==> config.mk <==
export PLATFORM = ihp-sg13g2
export DESIGN_NAME = io_uart
export DESIGN_NICKNAME = d
export VERILOG_FILES = /design/src/rtl/io_uart_pkg.sv /design/src/rtl/io_uart_fifo.sv /design/src/rtl/io_uart.sv
export SDC_FILE = /design/constraint.sdc
export NUM_CORES = 1
export LEC_CHECK = 0
export ABC_AREA = 1
export ABC_CLOCK_PERIOD_IN_PS = 2300
export BUFFER_PORTS_ARGS = -buffer_cell sg13g2_buf_2
export CAP_MARGIN = 30
export CELL_PAD_IN_SITES_DETAIL_PLACEMENT = 0
export CELL_PAD_IN_SITES_GLOBAL_PLACEMENT = 1
export CORE_MARGIN = 25
export CORE_UTILIZATION = 40
export CTS_BUF_LIST = sg13g2_buf_2 sg13g2_buf_4 sg13g2_buf_8
export DETAILED_ROUTE_END_ITERATION = 10
export PLACE_DENSITY_LB_ADDON = 0.25
export SYNTH_ARGS = -nofsm -noshare
export SYNTH_HDL_FRONTEND = slang
export SYNTH_SLANG_ARGS = --single-unit
==> constraint.sdc <==
create_clock -name Ph0 -period 2.3 [get_ports Ph0]
set_input_delay 0.23 -clock Ph0 [delete_from_list [all_inputs] [get_ports Ph0]]
set_output_delay 0.23 -clock Ph0 [all_outputs]
set_load 0.03 [all_outputs]
==> src/rtl/io_uart_pkg.sv <==
// Shared definitions for the io_uart serial I/O unit: register offsets, STATUS bit positions
// and FSM state types. Optional 8E1 framing is enabled by defining IO_UART_PARITY_EN.
package io_uart_pkg;

  localparam logic OFS_DATA   = 1'b0;
  localparam logic OFS_STATUS = 1'b1;

  localparam int unsigned ST_RX_AVAIL = 0;
  localparam int unsigned ST_TX_SPACE = 1;
  localparam int unsigned ST_TX_BUSY  = 2;
  localparam int unsigned ST_RX_OVR   = 3;
  localparam int unsigned ST_FRM_ERR  = 4;
  localparam int unsigned ST_PAR_ERR  = 5;
  localparam int unsigned ST_TX_OVF   = 6;

  typedef enum logic [2:0] {
    TxIdle,
    TxStart,
    TxData,
`ifdef IO_UART_PARITY_EN
    TxParity,
`endif
    TxStop
  } tx_state_e;

  typedef enum logic [2:0] {
    RxIdle,
    RxStart,
    RxData,
`ifdef IO_UART_PARITY_EN
    RxParity,
`endif
    RxStop
  } rx_state_e;

endpackage

==> src/rtl/io_uart_fifo.sv <==
// Byte FIFO with an extra pointer bit to tell full from empty. A push on a full FIFO is
// accepted only when a pop happens in the same cycle. Used by io_uart (IO_UART_PARITY_EN-agnostic).
module io_uart_fifo #(
  parameter int unsigned FIFO_DEPTH = 4
) (
  input  logic       clk_i,
  input  logic       reset_i,
  input  logic       push_i,
  input  logic [7:0] wdata_i,
  input  logic       pop_i,
  output logic       full_o,
  output logic       empty_o,
  output logic [7:0] head_o
);

  localparam int unsigned AW = $clog2(FIFO_DEPTH);
  localparam logic [AW:0] PtrOne = 1;

  logic [7:0]  mem_q [FIFO_DEPTH];
  logic [AW:0] wptr_q, rptr_q;
  logic        do_push, do_pop;

  assign empty_o = (wptr_q == rptr_q);
  assign full_o  = (wptr_q[AW] != rptr_q[AW]) && (wptr_q[AW-1:0] == rptr_q[AW-1:0]);
  assign do_pop  = pop_i & ~empty_o;
  assign do_push = push_i & (~full_o | do_pop);
  assign head_o  = mem_q[rptr_q[AW-1:0]];

  always_ff @(posedge clk_i) begin
    if (reset_i) begin
      wptr_q <= '0;
      rptr_q <= '0;
    end else begin
      if (do_push) wptr_q <= wptr_q + PtrOne;
      if (do_pop)  rptr_q <= rptr_q + PtrOne;
    end
  end

  always_ff @(posedge clk_i) begin
    if (do_push) mem_q[wptr_q[AW-1:0]] <= wdata_i;
  end

endmodule

==> src/rtl/io_uart.sv <==
// Memory-mapped UART on the TinyComp I/O bus: DATA/STATUS registers, TX and RX FSMs with baud
// counters, and two byte FIFOs. Define IO_UART_PARITY_EN for 8E1 frames (default 8N1).
module io_uart
  import io_uart_pkg::*;
#(
  parameter int unsigned CLKS_PER_BIT = 868,
  parameter int unsigned FIFO_DEPTH   = 4,
  parameter logic [31:0] BASE_ADDR    = 32'h0000_0010
) (
  input  logic        Ph0,
  input  logic        Reset,
  input  logic [31:0] IOaddr,
  input  logic [31:0] OutData,
  input  logic        OutStrobe,
  input  logic        InStrobe,
  output logic [31:0] InData,
  output logic        InRdy,
  input  logic        RxD,
  output logic        TxD
);

  localparam int unsigned CW = $clog2(CLKS_PER_BIT);
  localparam logic [CW-1:0] BitLast  = CW'(CLKS_PER_BIT - 1);
  localparam logic [CW-1:0] HalfLast = CW'(CLKS_PER_BIT / 2 - 1);
  localparam logic [CW-1:0] CntOne   = 1;

  // Bus decode
  logic sel, ofs, tx_wr, rx_rd, st_rd;
  logic unused_outdata;

  assign sel   = (IOaddr[31:1] == BASE_ADDR[31:1]);
  assign ofs   = IOaddr[0];
  assign tx_wr = sel & OutStrobe & (ofs == OFS_DATA);
  assign rx_rd = sel & InStrobe & (ofs == OFS_DATA);
  assign st_rd = sel & InStrobe & (ofs == OFS_STATUS);
  assign unused_outdata = ^OutData[31:8];

  logic       tx_full, tx_empty, tx_pop;
  logic [7:0] tx_head;
  logic       rx_full, rx_empty, rx_push;
  logic [7:0] rx_head;

  io_uart_fifo #(.FIFO_DEPTH(FIFO_DEPTH)) u_tx_fifo (
    .clk_i   (Ph0),
    .reset_i (Reset),
    .push_i  (tx_wr),
    .wdata_i (OutData[7:0]),
    .pop_i   (tx_pop),
    .full_o  (tx_full),
    .empty_o (tx_empty),
    .head_o  (tx_head)
  );

  // TX FSM
  tx_state_e   tx_state_q, tx_state_d;
  logic [CW-1:0] tx_cnt_q, tx_cnt_d;
  logic [2:0]  tx_bit_q, tx_bit_d;
  logic [7:0]  tx_shift_q, tx_shift_d;
  logic        txd_q, txd_d;
  logic        tx_done, tx_load;
`ifdef IO_UART_PARITY_EN
  logic        tx_par_q, tx_par_d;
`endif

  assign tx_done = (tx_cnt_q == BitLast);
  assign tx_pop  = tx_load;
  assign TxD     = txd_q;

  always_comb begin
    tx_state_d = tx_state_q;
    tx_cnt_d   = tx_done ? '0 : tx_cnt_q + CntOne;
    tx_bit_d   = tx_bit_q;
    tx_shift_d = tx_shift_q;
    txd_d      = txd_q;
    tx_load    = 1'b0;
`ifdef IO_UART_PARITY_EN
    tx_par_d   = tx_par_q;
`endif
    unique case (tx_state_q)
      TxIdle: begin
        tx_cnt_d = '0;
        tx_load  = ~tx_empty;
      end
      TxStart: begin
        if (tx_done) begin
          tx_state_d = TxData;
          tx_bit_d   = '0;
          txd_d      = tx_shift_q[0];
        end
      end
      TxData: begin
        if (tx_done) begin
          if (tx_bit_q == 3'd7) begin
`ifdef IO_UART_PARITY_EN
            tx_state_d = TxParity;
            txd_d      = tx_par_q;
`else
            tx_state_d = TxStop;
            txd_d      = 1'b1;
`endif
          end else begin
            tx_bit_d   = tx_bit_q + 3'd1;
            tx_shift_d = {1'b0, tx_shift_q[7:1]};
            txd_d      = tx_shift_q[1];
          end
        end
      end
`ifdef IO_UART_PARITY_EN
      TxParity: begin
        if (tx_done) begin
          tx_state_d = TxStop;
          txd_d      = 1'b1;
        end
      end
`endif
      TxStop: begin
        if (tx_done) begin
          tx_state_d = TxIdle;
          tx_load    = ~tx_empty;
        end
      end
      default: tx_state_d = TxIdle;
    endcase
    // Loading from IDLE or straight out of STOP gives back-to-back frames
    if (tx_load) begin
      tx_state_d = TxStart;
      tx_cnt_d   = '0;
      tx_shift_d = tx_head;
      txd_d      = 1'b0;
`ifdef IO_UART_PARITY_EN
      tx_par_d   = ^tx_head;
`endif
    end
  end

  always_ff @(posedge Ph0) begin
    if (Reset) begin
      tx_state_q <= TxIdle;
      tx_cnt_q   <= '0;
      tx_bit_q   <= '0;
      tx_shift_q <= '0;
      txd_q      <= 1'b1;
    end else begin
      tx_state_q <= tx_state_d;
      tx_cnt_q   <= tx_cnt_d;
      tx_bit_q   <= tx_bit_d;
      tx_shift_q <= tx_shift_d;
      txd_q      <= txd_d;
    end
  end

`ifdef IO_UART_PARITY_EN
  always_ff @(posedge Ph0) begin
    if (Reset) tx_par_q <= 1'b0;
    else       tx_par_q <= tx_par_d;
  end
`endif

  // RX synchroniser and FSM
  logic        rx_s1_q, rx_s2_q, rx_prev_q, rx_fall;
  rx_state_e   rx_state_q, rx_state_d;
  logic [CW-1:0] rx_cnt_q, rx_cnt_d;
  logic [2:0]  rx_bit_q, rx_bit_d;
  logic [7:0]  rx_shift_q, rx_shift_d;
  logic        rx_done, frm_ev;
`ifdef IO_UART_PARITY_EN
  logic        rx_par_bad_q, rx_par_bad_d, par_ev;
`endif

  assign rx_fall = rx_prev_q & ~rx_s2_q;
  assign rx_done = (rx_cnt_q == BitLast);

  always_comb begin
    rx_state_d = rx_state_q;
    rx_cnt_d   = rx_done ? '0 : rx_cnt_q + CntOne;
    rx_bit_d   = rx_bit_q;
    rx_shift_d = rx_shift_q;
    rx_push    = 1'b0;
    frm_ev     = 1'b0;
`ifdef IO_UART_PARITY_EN
    rx_par_bad_d = rx_par_bad_q;
    par_ev       = 1'b0;
`endif
    unique case (rx_state_q)
      RxIdle: begin
        rx_cnt_d = '0;
        if (rx_fall) rx_state_d = RxStart;
      end
      RxStart: begin
        if (rx_cnt_q == HalfLast) begin
          rx_cnt_d   = '0;
          rx_bit_d   = '0;
          rx_state_d = rx_s2_q ? RxIdle : RxData;
`ifdef IO_UART_PARITY_EN
          rx_par_bad_d = 1'b0;
`endif
        end
      end
      RxData: begin
        if (rx_done) begin
          rx_shift_d = {rx_s2_q, rx_shift_q[7:1]};
          rx_bit_d   = rx_bit_q + 3'd1;
          if (rx_bit_q == 3'd7) begin
`ifdef IO_UART_PARITY_EN
            rx_state_d = RxParity;
`else
            rx_state_d = RxStop;
`endif
          end
        end
      end
`ifdef IO_UART_PARITY_EN
      RxParity: begin
        if (rx_done) begin
          rx_state_d = RxStop;
          if (rx_s2_q != ^rx_shift_q) begin
            rx_par_bad_d = 1'b1;
            par_ev       = 1'b1;
          end
        end
      end
`endif
      RxStop: begin
        if (rx_done) begin
          rx_state_d = RxIdle;
          if (!rx_s2_q) begin
            frm_ev = 1'b1;
          end else begin
`ifdef IO_UART_PARITY_EN
            rx_push = ~rx_par_bad_q;
`else
            rx_push = 1'b1;
`endif
          end
        end
      end
      default: rx_state_d = RxIdle;
    endcase
  end

  always_ff @(posedge Ph0) begin
    if (Reset) begin
      rx_s1_q    <= 1'b1;
      rx_s2_q    <= 1'b1;
      rx_prev_q  <= 1'b1;
      rx_state_q <= RxIdle;
      rx_cnt_q   <= '0;
      rx_bit_q   <= '0;
      rx_shift_q <= '0;
    end else begin
      rx_s1_q    <= RxD;
      rx_s2_q    <= rx_s1_q;
      rx_prev_q  <= rx_s2_q;
      rx_state_q <= rx_state_d;
      rx_cnt_q   <= rx_cnt_d;
      rx_bit_q   <= rx_bit_d;
      rx_shift_q <= rx_shift_d;
    end
  end

`ifdef IO_UART_PARITY_EN
  always_ff @(posedge Ph0) begin
    if (Reset) rx_par_bad_q <= 1'b0;
    else       rx_par_bad_q <= rx_par_bad_d;
  end
`endif

  io_uart_fifo #(.FIFO_DEPTH(FIFO_DEPTH)) u_rx_fifo (
    .clk_i   (Ph0),
    .reset_i (Reset),
    .push_i  (rx_push),
    .wdata_i (rx_shift_q),
    .pop_i   (rx_rd),
    .full_o  (rx_full),
    .empty_o (rx_empty),
    .head_o  (rx_head)
  );

  // Sticky error bits: a read of STATUS clears them, but a same-cycle event wins
  logic ovr_q, ovr_d, frm_q, frm_d, txovf_q, txovf_d, par_err;
  logic ovr_ev, txovf_ev;

  assign ovr_ev   = rx_push & rx_full & ~rx_rd;
  assign txovf_ev = tx_wr & tx_full & ~tx_pop;
  assign ovr_d    = (ovr_q & ~st_rd) | ovr_ev;
  assign frm_d    = (frm_q & ~st_rd) | frm_ev;
  assign txovf_d  = (txovf_q & ~st_rd) | txovf_ev;

  always_ff @(posedge Ph0) begin
    if (Reset) begin
      ovr_q   <= 1'b0;
      frm_q   <= 1'b0;
      txovf_q <= 1'b0;
    end else begin
      ovr_q   <= ovr_d;
      frm_q   <= frm_d;
      txovf_q <= txovf_d;
    end
  end

`ifdef IO_UART_PARITY_EN
  logic par_q;
  always_ff @(posedge Ph0) begin
    if (Reset) par_q <= 1'b0;
    else       par_q <= (par_q & ~st_rd) | par_ev;
  end
  assign par_err = par_q;
`else
  assign par_err = 1'b0;
`endif

  logic [31:0] status;

  always_comb begin
    status              = '0;
    status[ST_RX_AVAIL] = ~rx_empty;
    status[ST_TX_SPACE] = ~tx_full;
    status[ST_TX_BUSY]  = ~tx_empty | (tx_state_q != TxIdle);
    status[ST_RX_OVR]   = ovr_q;
    status[ST_FRM_ERR]  = frm_q;
    status[ST_PAR_ERR]  = par_err;
    status[ST_TX_OVF]   = txovf_q;
  end

  always_comb begin
    InData = '0;
    InRdy  = 1'b0;
    if (sel) begin
      if (ofs == OFS_DATA) begin
        InRdy = ~rx_empty;
        if (!rx_empty) InData = {24'b0, rx_head};
      end else begin
        InData = status;
        InRdy  = ~tx_full;
      end
    end
  end

endmodule
==> impl_metrics.py, run 1 <==
metrics = {
    "logic_synthesis": {
        "synth.area.mux_share_pct": 0.275,
        "combinational_family_with_the_most_area_after_synthesis": "simple AND/OR/NAND/NOR gates",
        "synth_compound_area_share_pct": 7.88,
        "avgSynthCellArea_sq_um": 14.4,
        "synthSimpleGateAreaFrac_pct": 32.4,
        "yosys_warnings": 1,
        "synth_xor_xnor_area_share_pct": 1.87,
        "synth.lib_cells_used.distinct": 32,
        "synthesis.instances": 915,
        "synth.ff_latch_count": 133,
        "synth_sequential_area_ratio_pct": 49.3,
        "synth.cell_area_sq_um": 13200,
        "ys.flop_type": "sg13g2_dfrbpq_1",
    },
    "worst_setup_path": {
        "crit_path_cell_chain": "inv_1, buf_1, buf_1, nand2_1, a22oi_1, nand2_1, o21ai_1, buf_2",
        "start_kind": "flip-flop",
        "timing.critical_path.fanout_max": 8,
        "cp_num_buf_inv": 4,
        "worstPathRequired_ns": 2.07,
        "worst_ep_arrival_time_ns": 1.54,
        "endpoint_kind": "output port",
        "setup.worst_path.class": "reg2out",
        "crit_path_max_incr_delay_ns": 0.22,
        "critical_path.top_delay_family": "buffers and inverters",
        "cpMaxStageDelayCell": "sg13g2_dfrbpq_1",
    },
    "route": {
        "metal4WireLength_microns": 228,
        "detail_route.first_pass.iterations": 4,
        "post-route-drc-count": 0,
        "totalWireLength_microns": 24300,
        "detail_route.wirelength.metal2_microns": 11600,
        "drtAntennaViolNets": 0,
        "first_iter_violations": 215,
        "via_per_inst": 5.26,
        "num_vias": 6110,
        "wl_per_cell_microns": 20.9,
        "wl_metal3_microns": 12500,
    },
    "sta": {
        "timing_worst_slew_pin_value_ns": 0.385,
        "finalClockSkew_ns": 0.0105,
        "report.final.slew_viol_count": 0,
        "pins_over_their_fanout_limit": 1,
        "slew_margin_rel_pct": 84.6,
        "finalCriticalPeriod_ns": 1.77,
        "tns_ns": 0,
        "post-route-period-util_pct": 76.8,
        "hold_viol_final": 0,
        "rsz0062_at_grt": "false",
        "highest_clock_rate_mhz": 566,
        "finalSetupViolCount": 0,
    },
    "clock_network": {
        "clock_sinks": 133,
        "insertion_delay_ns": 0.31,
        "ctsRootBufferMaster": "sg13g2_buf_8",
        "cts_tree": "done",
        "cts_max_level": 5,
        "num_cts_buffers": 49,
        "cts-root-to-sink-buffers": 3,
        "cts.hold.buffers_added": 0,
        "path_clk_slew_ns": 0.03,
        "post-cts-setup-buffers": 0,
        "cts_resized": 0,
    },
    "outcome": {
        "outcome": "finished with violations",
        "violated_checks": "fanout limit",
    },
    "die": {
        "die_height_microns": 232,
        "top_level_ports": 103,
        "die_area_sq_um": 53700,
        "die_width_microns": 232,
        "num_rows": 47,
        "core_area_sq_um": 32100,
        "floorplan.initialDensity_pct": 41.1,
        "tapCellCount": 0,
    },
    "finish": {
        "layout-drive-gt1-share_pct": 11.2,
        "filler_instances": 1986,
        "areaGrowthSynthToFinish_pct": 18.6,
        "diodes": 0,
        "final_net_count": 1228,
        "layoutNonFillerInstCount": 1162,
    },
    "global_route": {
        "grt_first_pass_wirelength_microns": 38400,
        "combined_global_route_utilization_of_all_metal_layers_pct": 6.02,
        "global_route.overflow_total": 0,
        "grt_start_max_net_pins": 17,
        "grt_antenna_before_repair": 0,
        "grt_pass1_vias": 6479,
    },
    "power_and_ir_drop": {
        "power.ir.vdd_worst_uv": 5770,
        "power_leakage_nw": 1080,
        "powerDensity_nw_per_um2": 371,
    },
    "job": {
        "cap_viol_max_count": 0,
    },
    "placement": {
        "dp_hpwl_microns": 18700,
        "dpl.cell_count": 1108,
        "rd_place_congestion": 0.562,
        "place.port_buffers": 54,
    },
    "hold_path": {
        "timing.hold.worst.class": "in2reg",
    },
}
-- cell type report --
type	count	area [sq um]	area share, %
Clock buffer	49	1160	7.38
Clock inverter	5	27.2	0.174
Inverter	62	341	2.18
Multi-Input combinational cell	648	5610	35.8
Sequential cell	133	6520	41.6
Tie cell	157	1140	7.27
Timing Repair Buffer	108	882	5.63
-- where the power goes --
group	total [W]	internal [W]	switching [W]
registers	0.00320	0.00318	0.0000207
clock network	0.00233	0.00156	0.000766
logic	0.000278	0.0000943	0.000184
-- state kept, by name (all words and copies together) (netlist names), 2 cells and up, named ones only --
name,count
rx_state_q,2
u_rx_fifo.mem_q,32
rx_bit_q,3
u_rx_fifo.wptr_q,3
tx_state_q,2
tx_shift_q,8
tx_bit_q,3
tx_cnt_q,10
u_tx_fifo.mem_q,32
rx_cnt_q,10
u_tx_fifo.wptr_q,3
u_rx_fifo.rptr_q,3
u_tx_fifo.rptr_q,3
rx_shift_q,8
-- path summary, 6_finish.rpt --
kind,from,to,slack (ns),cells past startpoint
min reg2reg,rx_s1_q,rx_s2_q,0.26,1
max reg2reg,tx_cnt_q[5],u_tx_fifo.mem_q[0][2],0.63,11
max,flip-flop,InData[6],0.53,8
min,Reset,rx_state_q[0],0.08,2
-- cell families after synthesis --
kind of cell              count (synthesis)
other                                     2
DFF                                     133
AOI/OAI and AO/OA                       112
and+or+nand+nor                         517
xor gates and xnor gates                 17
buffers and inverters                   132
muxes                                     2
-- layer usage --
metal | up-vias | share of wire (%) | global-route usage [%]
Metal4 | 2 | 0.94 | 0.0721
Metal1 | 3409 | - | -
Metal3 | 60 | 51 | 11.4
Metal5 | - | 0.0082 | 0
Metal2 | 2639 | 48 | 12.7
-- through the flow --
stage | setup WS (ns) | power [W] | hold slack [ns] | util [%] | instance area (sq um)
6_report | 0.533 | 0.00581 | 0.0759 | 48.7 | 15700
5_1_grt | 0.365 | 0.00600 | 0.0410 | 48.7 | 15700
4_1_cts | 0.495 | 0.00583 | 0.0557 | 48.7 | 15700
3_5_place_dp | 0.628 | 0.00350 | 0.257 | 45.1 | 14500
3_3_place_gp | 0.639 | 0.00350 | 0.255 | 45.1 | 14500
2_1_floorplan | 0.963 | 0.00343 | 0.253 | - | 14300
-- placed cells by master, fill, tap and decap left out, drive strengths merged --
cell and n:
nor2b 23, a22oi 10, nor3 33, o21ai 38
nand4 49, mux2 2, tiehi 133, xor2 2
tielo 24, nand2 240, a21o 2, nor2 108
and2 2, buf 157, nand2b 16, inv 67
nor4 2, a21oi 62, dfrbpq 133, xnor2 15
nand3 39, and3 1, nand3b 4
-- synth_stat cells, types with 14 or more instances --
cell,count,area (sq um)
sg13g2_nand2_1,229,1660
sg13g2_dfrbpq_1,133,6520
sg13g2_nor2_1,100,726
sg13g2_a21oi_1,62,562
sg13g2_inv_1,60,327
sg13g2_nand4_1,49,533
sg13g2_buf_1,43,312
sg13g2_nand3_1,39,354
sg13g2_o21ai_1,38,345
sg13g2_nor3_1,30,272
sg13g2_nor2b_1,23,209
sg13g2_xnor2_1,15,218
sg13g2_nand2b_1,14,127
Note: power is estimated with default switching activity, not from simulation.
==> run 2: changes to the inputs <==
ABC_CLOCK_PERIOD_IN_PS = 1600   (was 2300)
clock period = 1.6 ns   (was 2.3 ns; I/O delays follow)
==> run 2 against run 1 <==
  * The run still ends with fanout limit unresolved
  * Total power grew 44%
  * Highest routed layer is now Metal4
  * Clock skew shrank 0.0042 ns
  * Sequential share of layout area shrank 0.49 points
  * Register-to-register slack lost 0.45 ns
  * Die area is the same
  * Via count grew 0.13%
  * Non-clock buffer count grew 19
==> impl_metrics.py, run 2 (synthesis gave the netlist of run 1 again) <==
metrics = {
    "clock_network": {
        "cts.hold.buffers_added": 0,
        "ctsRootBufferMaster": "sg13g2_buf_8",
        "insertion_delay_ns": 0.30,
        "clock_sinks": 133,
        "cts_tree": "done",
        "cts-root-to-sink-buffers": 3,
        "post-cts-setup-buffers": 0,
        "path_clk_slew_ns": 0.03,
        "cts_resized": 0,
        "cts_max_level": 5,
        "num_cts_buffers": 49,
    },
    "power_and_ir_drop": {
        "comb_power_share_pct": 4.8,
        "netSwitchingFraction_pct": 16.6,
        "clock_power_share_pct": 40.0,
        "power_total_w": 0.00834,
        "powerDensity_nw_per_um2": 526,
        "seq_power_share_pct": 55.2,
        "switchingPower_w": 0.00139,
        "power.ir.vdd_worst_uv": 7980,
        "intPower_w": 0.00695,
        "power_leakage_nw": 1070,
    },
    "route": {
        "post-route-drc-count": 0,
        "totalWireLength_microns": 24500,
        "detail_route.first_pass.iterations": 4,
        "via_per_inst": 5.18,
        "wl_per_cell_microns": 20.7,
        "drtAntennaViolNets": 0,
        "num_vias": 6118,
        "first_iter_violations": 265,
    },
    "die": {
        "num_rows": 47,
        "die_width_microns": 232,
        "core_area_sq_um": 32100,
        "floorplan.initialDensity_pct": 41.1,
        "top_level_ports": 103,
        "die_height_microns": 232,
        "die_area_sq_um": 53700,
        "tapCellCount": 0,
    },
    "sta": {
        "finalCriticalPeriod_ns": 1.48,
        "highest_clock_rate_mhz": 676,
        "timing_worst_slew_pin_value_ns": 0.218,
        "pins_over_their_fanout_limit": 1,
        "finalSetupViolCount": 0,
        "finalClockSkew_ns": 0.00623,
        "rsz0062_at_grt": "false",
        "post-route-period-util_pct": 92.5,
        "slew_margin_rel_pct": 91.3,
        "tns_ns": 0,
        "report.final.slew_viol_count": 0,
        "hold_viol_final": 0,
    },
    "hold_path": {
        "hold_start": "RxD",
        "min_delay_path_depth": 2,
        "whs_endpoint": "rx_s1_q",
        "timing.hold.worst.class": "in2reg",
    },
    "finish": {
        "final_net_count": 1247,
        "diodes": 0,
        "layout_commonest_cell": "sg13g2_nand2_1",
        "layout_common_cells": "sg13g2_nand2_1, sg13g2_tiehi, sg13g2_dfrbpq_1",
        "post-route-cell-area_sq_um": 15900,
        "layout-drive-gt1-share_pct": 12.6,
        "areaGrowthSynthToFinish_pct": 20.0,
    },
    "global_route": {
        "global_route.overflow_total": 0,
        "grt_start_max_net_pins": 17,
        "combined_global_route_utilization_of_all_metal_layers_pct": 6.14,
        "grt_pass1_vias": 6429,
        "grt_antenna_before_repair": 0,
        "grt_first_pass_wirelength_microns": 39200,
    },
    "worst_setup_path": {
        "start_kind": "flip-flop",
        "register_to_register_setup_slack_ns": 0.18,
        "endpoint_kind": "output port",
        "setup.worst_path.class": "reg2out",
        "worst_ep_arrival_time_ns": 1.32,
        "cpMaxStageDelayCell": "sg13g2_dfrbpq_1",
        "timing.critical_path.fanout_max": 7,
        "crit_path_max_incr_delay_ns": 0.24,
        "r2r_start": "u_tx_fifo.wptr_q[0]",
        "worstPathRequired_ns": 1.44,
        "number_of_cell_instances_on_the_worst_register_to_register_path": 12,
        "worstReg2RegEnd": "tx_shift_q[4]",
        "crit_path_cell_chain": "inv_1, buf_1, a21oi_1, a22oi_1, nand2_1, o21ai_1, buf_2",
    },
    "placement": {
        "place.port_buffers": 54,
        "rd_place_congestion": 0.564,
        "dp_hpwl_microns": 19100,
        "placement.cell_area_sq_um": 14700,
    },
    "outcome": {
        "violated_checks": "fanout limit",
        "outcome": "finished with violations",
    },
    "job": {
        "cap_viol_max_count": 0,
    },
}
==> run 2: worst max-delay path by stage <==
stage / start / to / depth (start not counted) / slack, ns
after CTS: u_rx_fifo.wptr_q[0] / InData[1] / 7 / 0.05
after floorplan: IOaddr[1] / InData[5] / 9 / 0.40
after detailed placement: IOaddr[21] / InData[7] / 10 / 0.15
final: flip-flop / InData[4] / 7 / 0.12
after global routing: flip-flop / InData[6] / 7 / 0.002
after global placement: IOaddr[21] / InData[7] / 10 / 0.17
==> run 2: power by group through the flow <==
stage                     Sequential, W  Clock (W)  Combinational (W)
after floorplan                 0.00464          0           0.000299
after global placement          0.00464          0           0.000397
after detailed placement        0.00464          0           0.000399
after CTS                       0.00460    0.00338           0.000401
after global routing            0.00461    0.00356           0.000462
final                           0.00460    0.00333           0.000404
==> run 2: cell type report <==
type	count	area [sq um]
Fill cell	1963	16300
Sequential cell	133	6520
Multi-Input combinational cell	648	5610
Clock buffer	49	1160
Tie cell	157	1140
Timing Repair Buffer	127	1060
Inverter	62	345
Clock inverter	5	27.2
==> run 2: metrics by stage <==
stage / hold slack, ns / worst slack, ns / utilization (%) / instances
2_1_floorplan: 0.253 / 0.403 / - / 1070
5_1_grt: 0.000605 / 0.00178 / 49.3 / 1181
3_5_place_dp: 0.259 / 0.152 / 45.6 / 1127
6_report: 0.0196 / 0.120 / 49.3 / 1181
3_3_place_gp: 0.255 / 0.169 / 45.6 / 1127
4_1_cts: 0.000710 / 0.0472 / 49.3 / 1181
==> run 2: critical path, delay by kind of cell (launching register included) <==
family          cells  cell delay [ns]
buf+inv             3             0.45
compound gates      3             0.25
flops               1             0.24
simple gates        1             0.08
==> run 2: metal layers <==
layer	wire length [microns]	global-route usage, %	part of all wire (%)
Metal2	12000	13.6	49
Metal3	12200	11.1	50
Metal4	215	0	0.88
Metal5	0	0	0
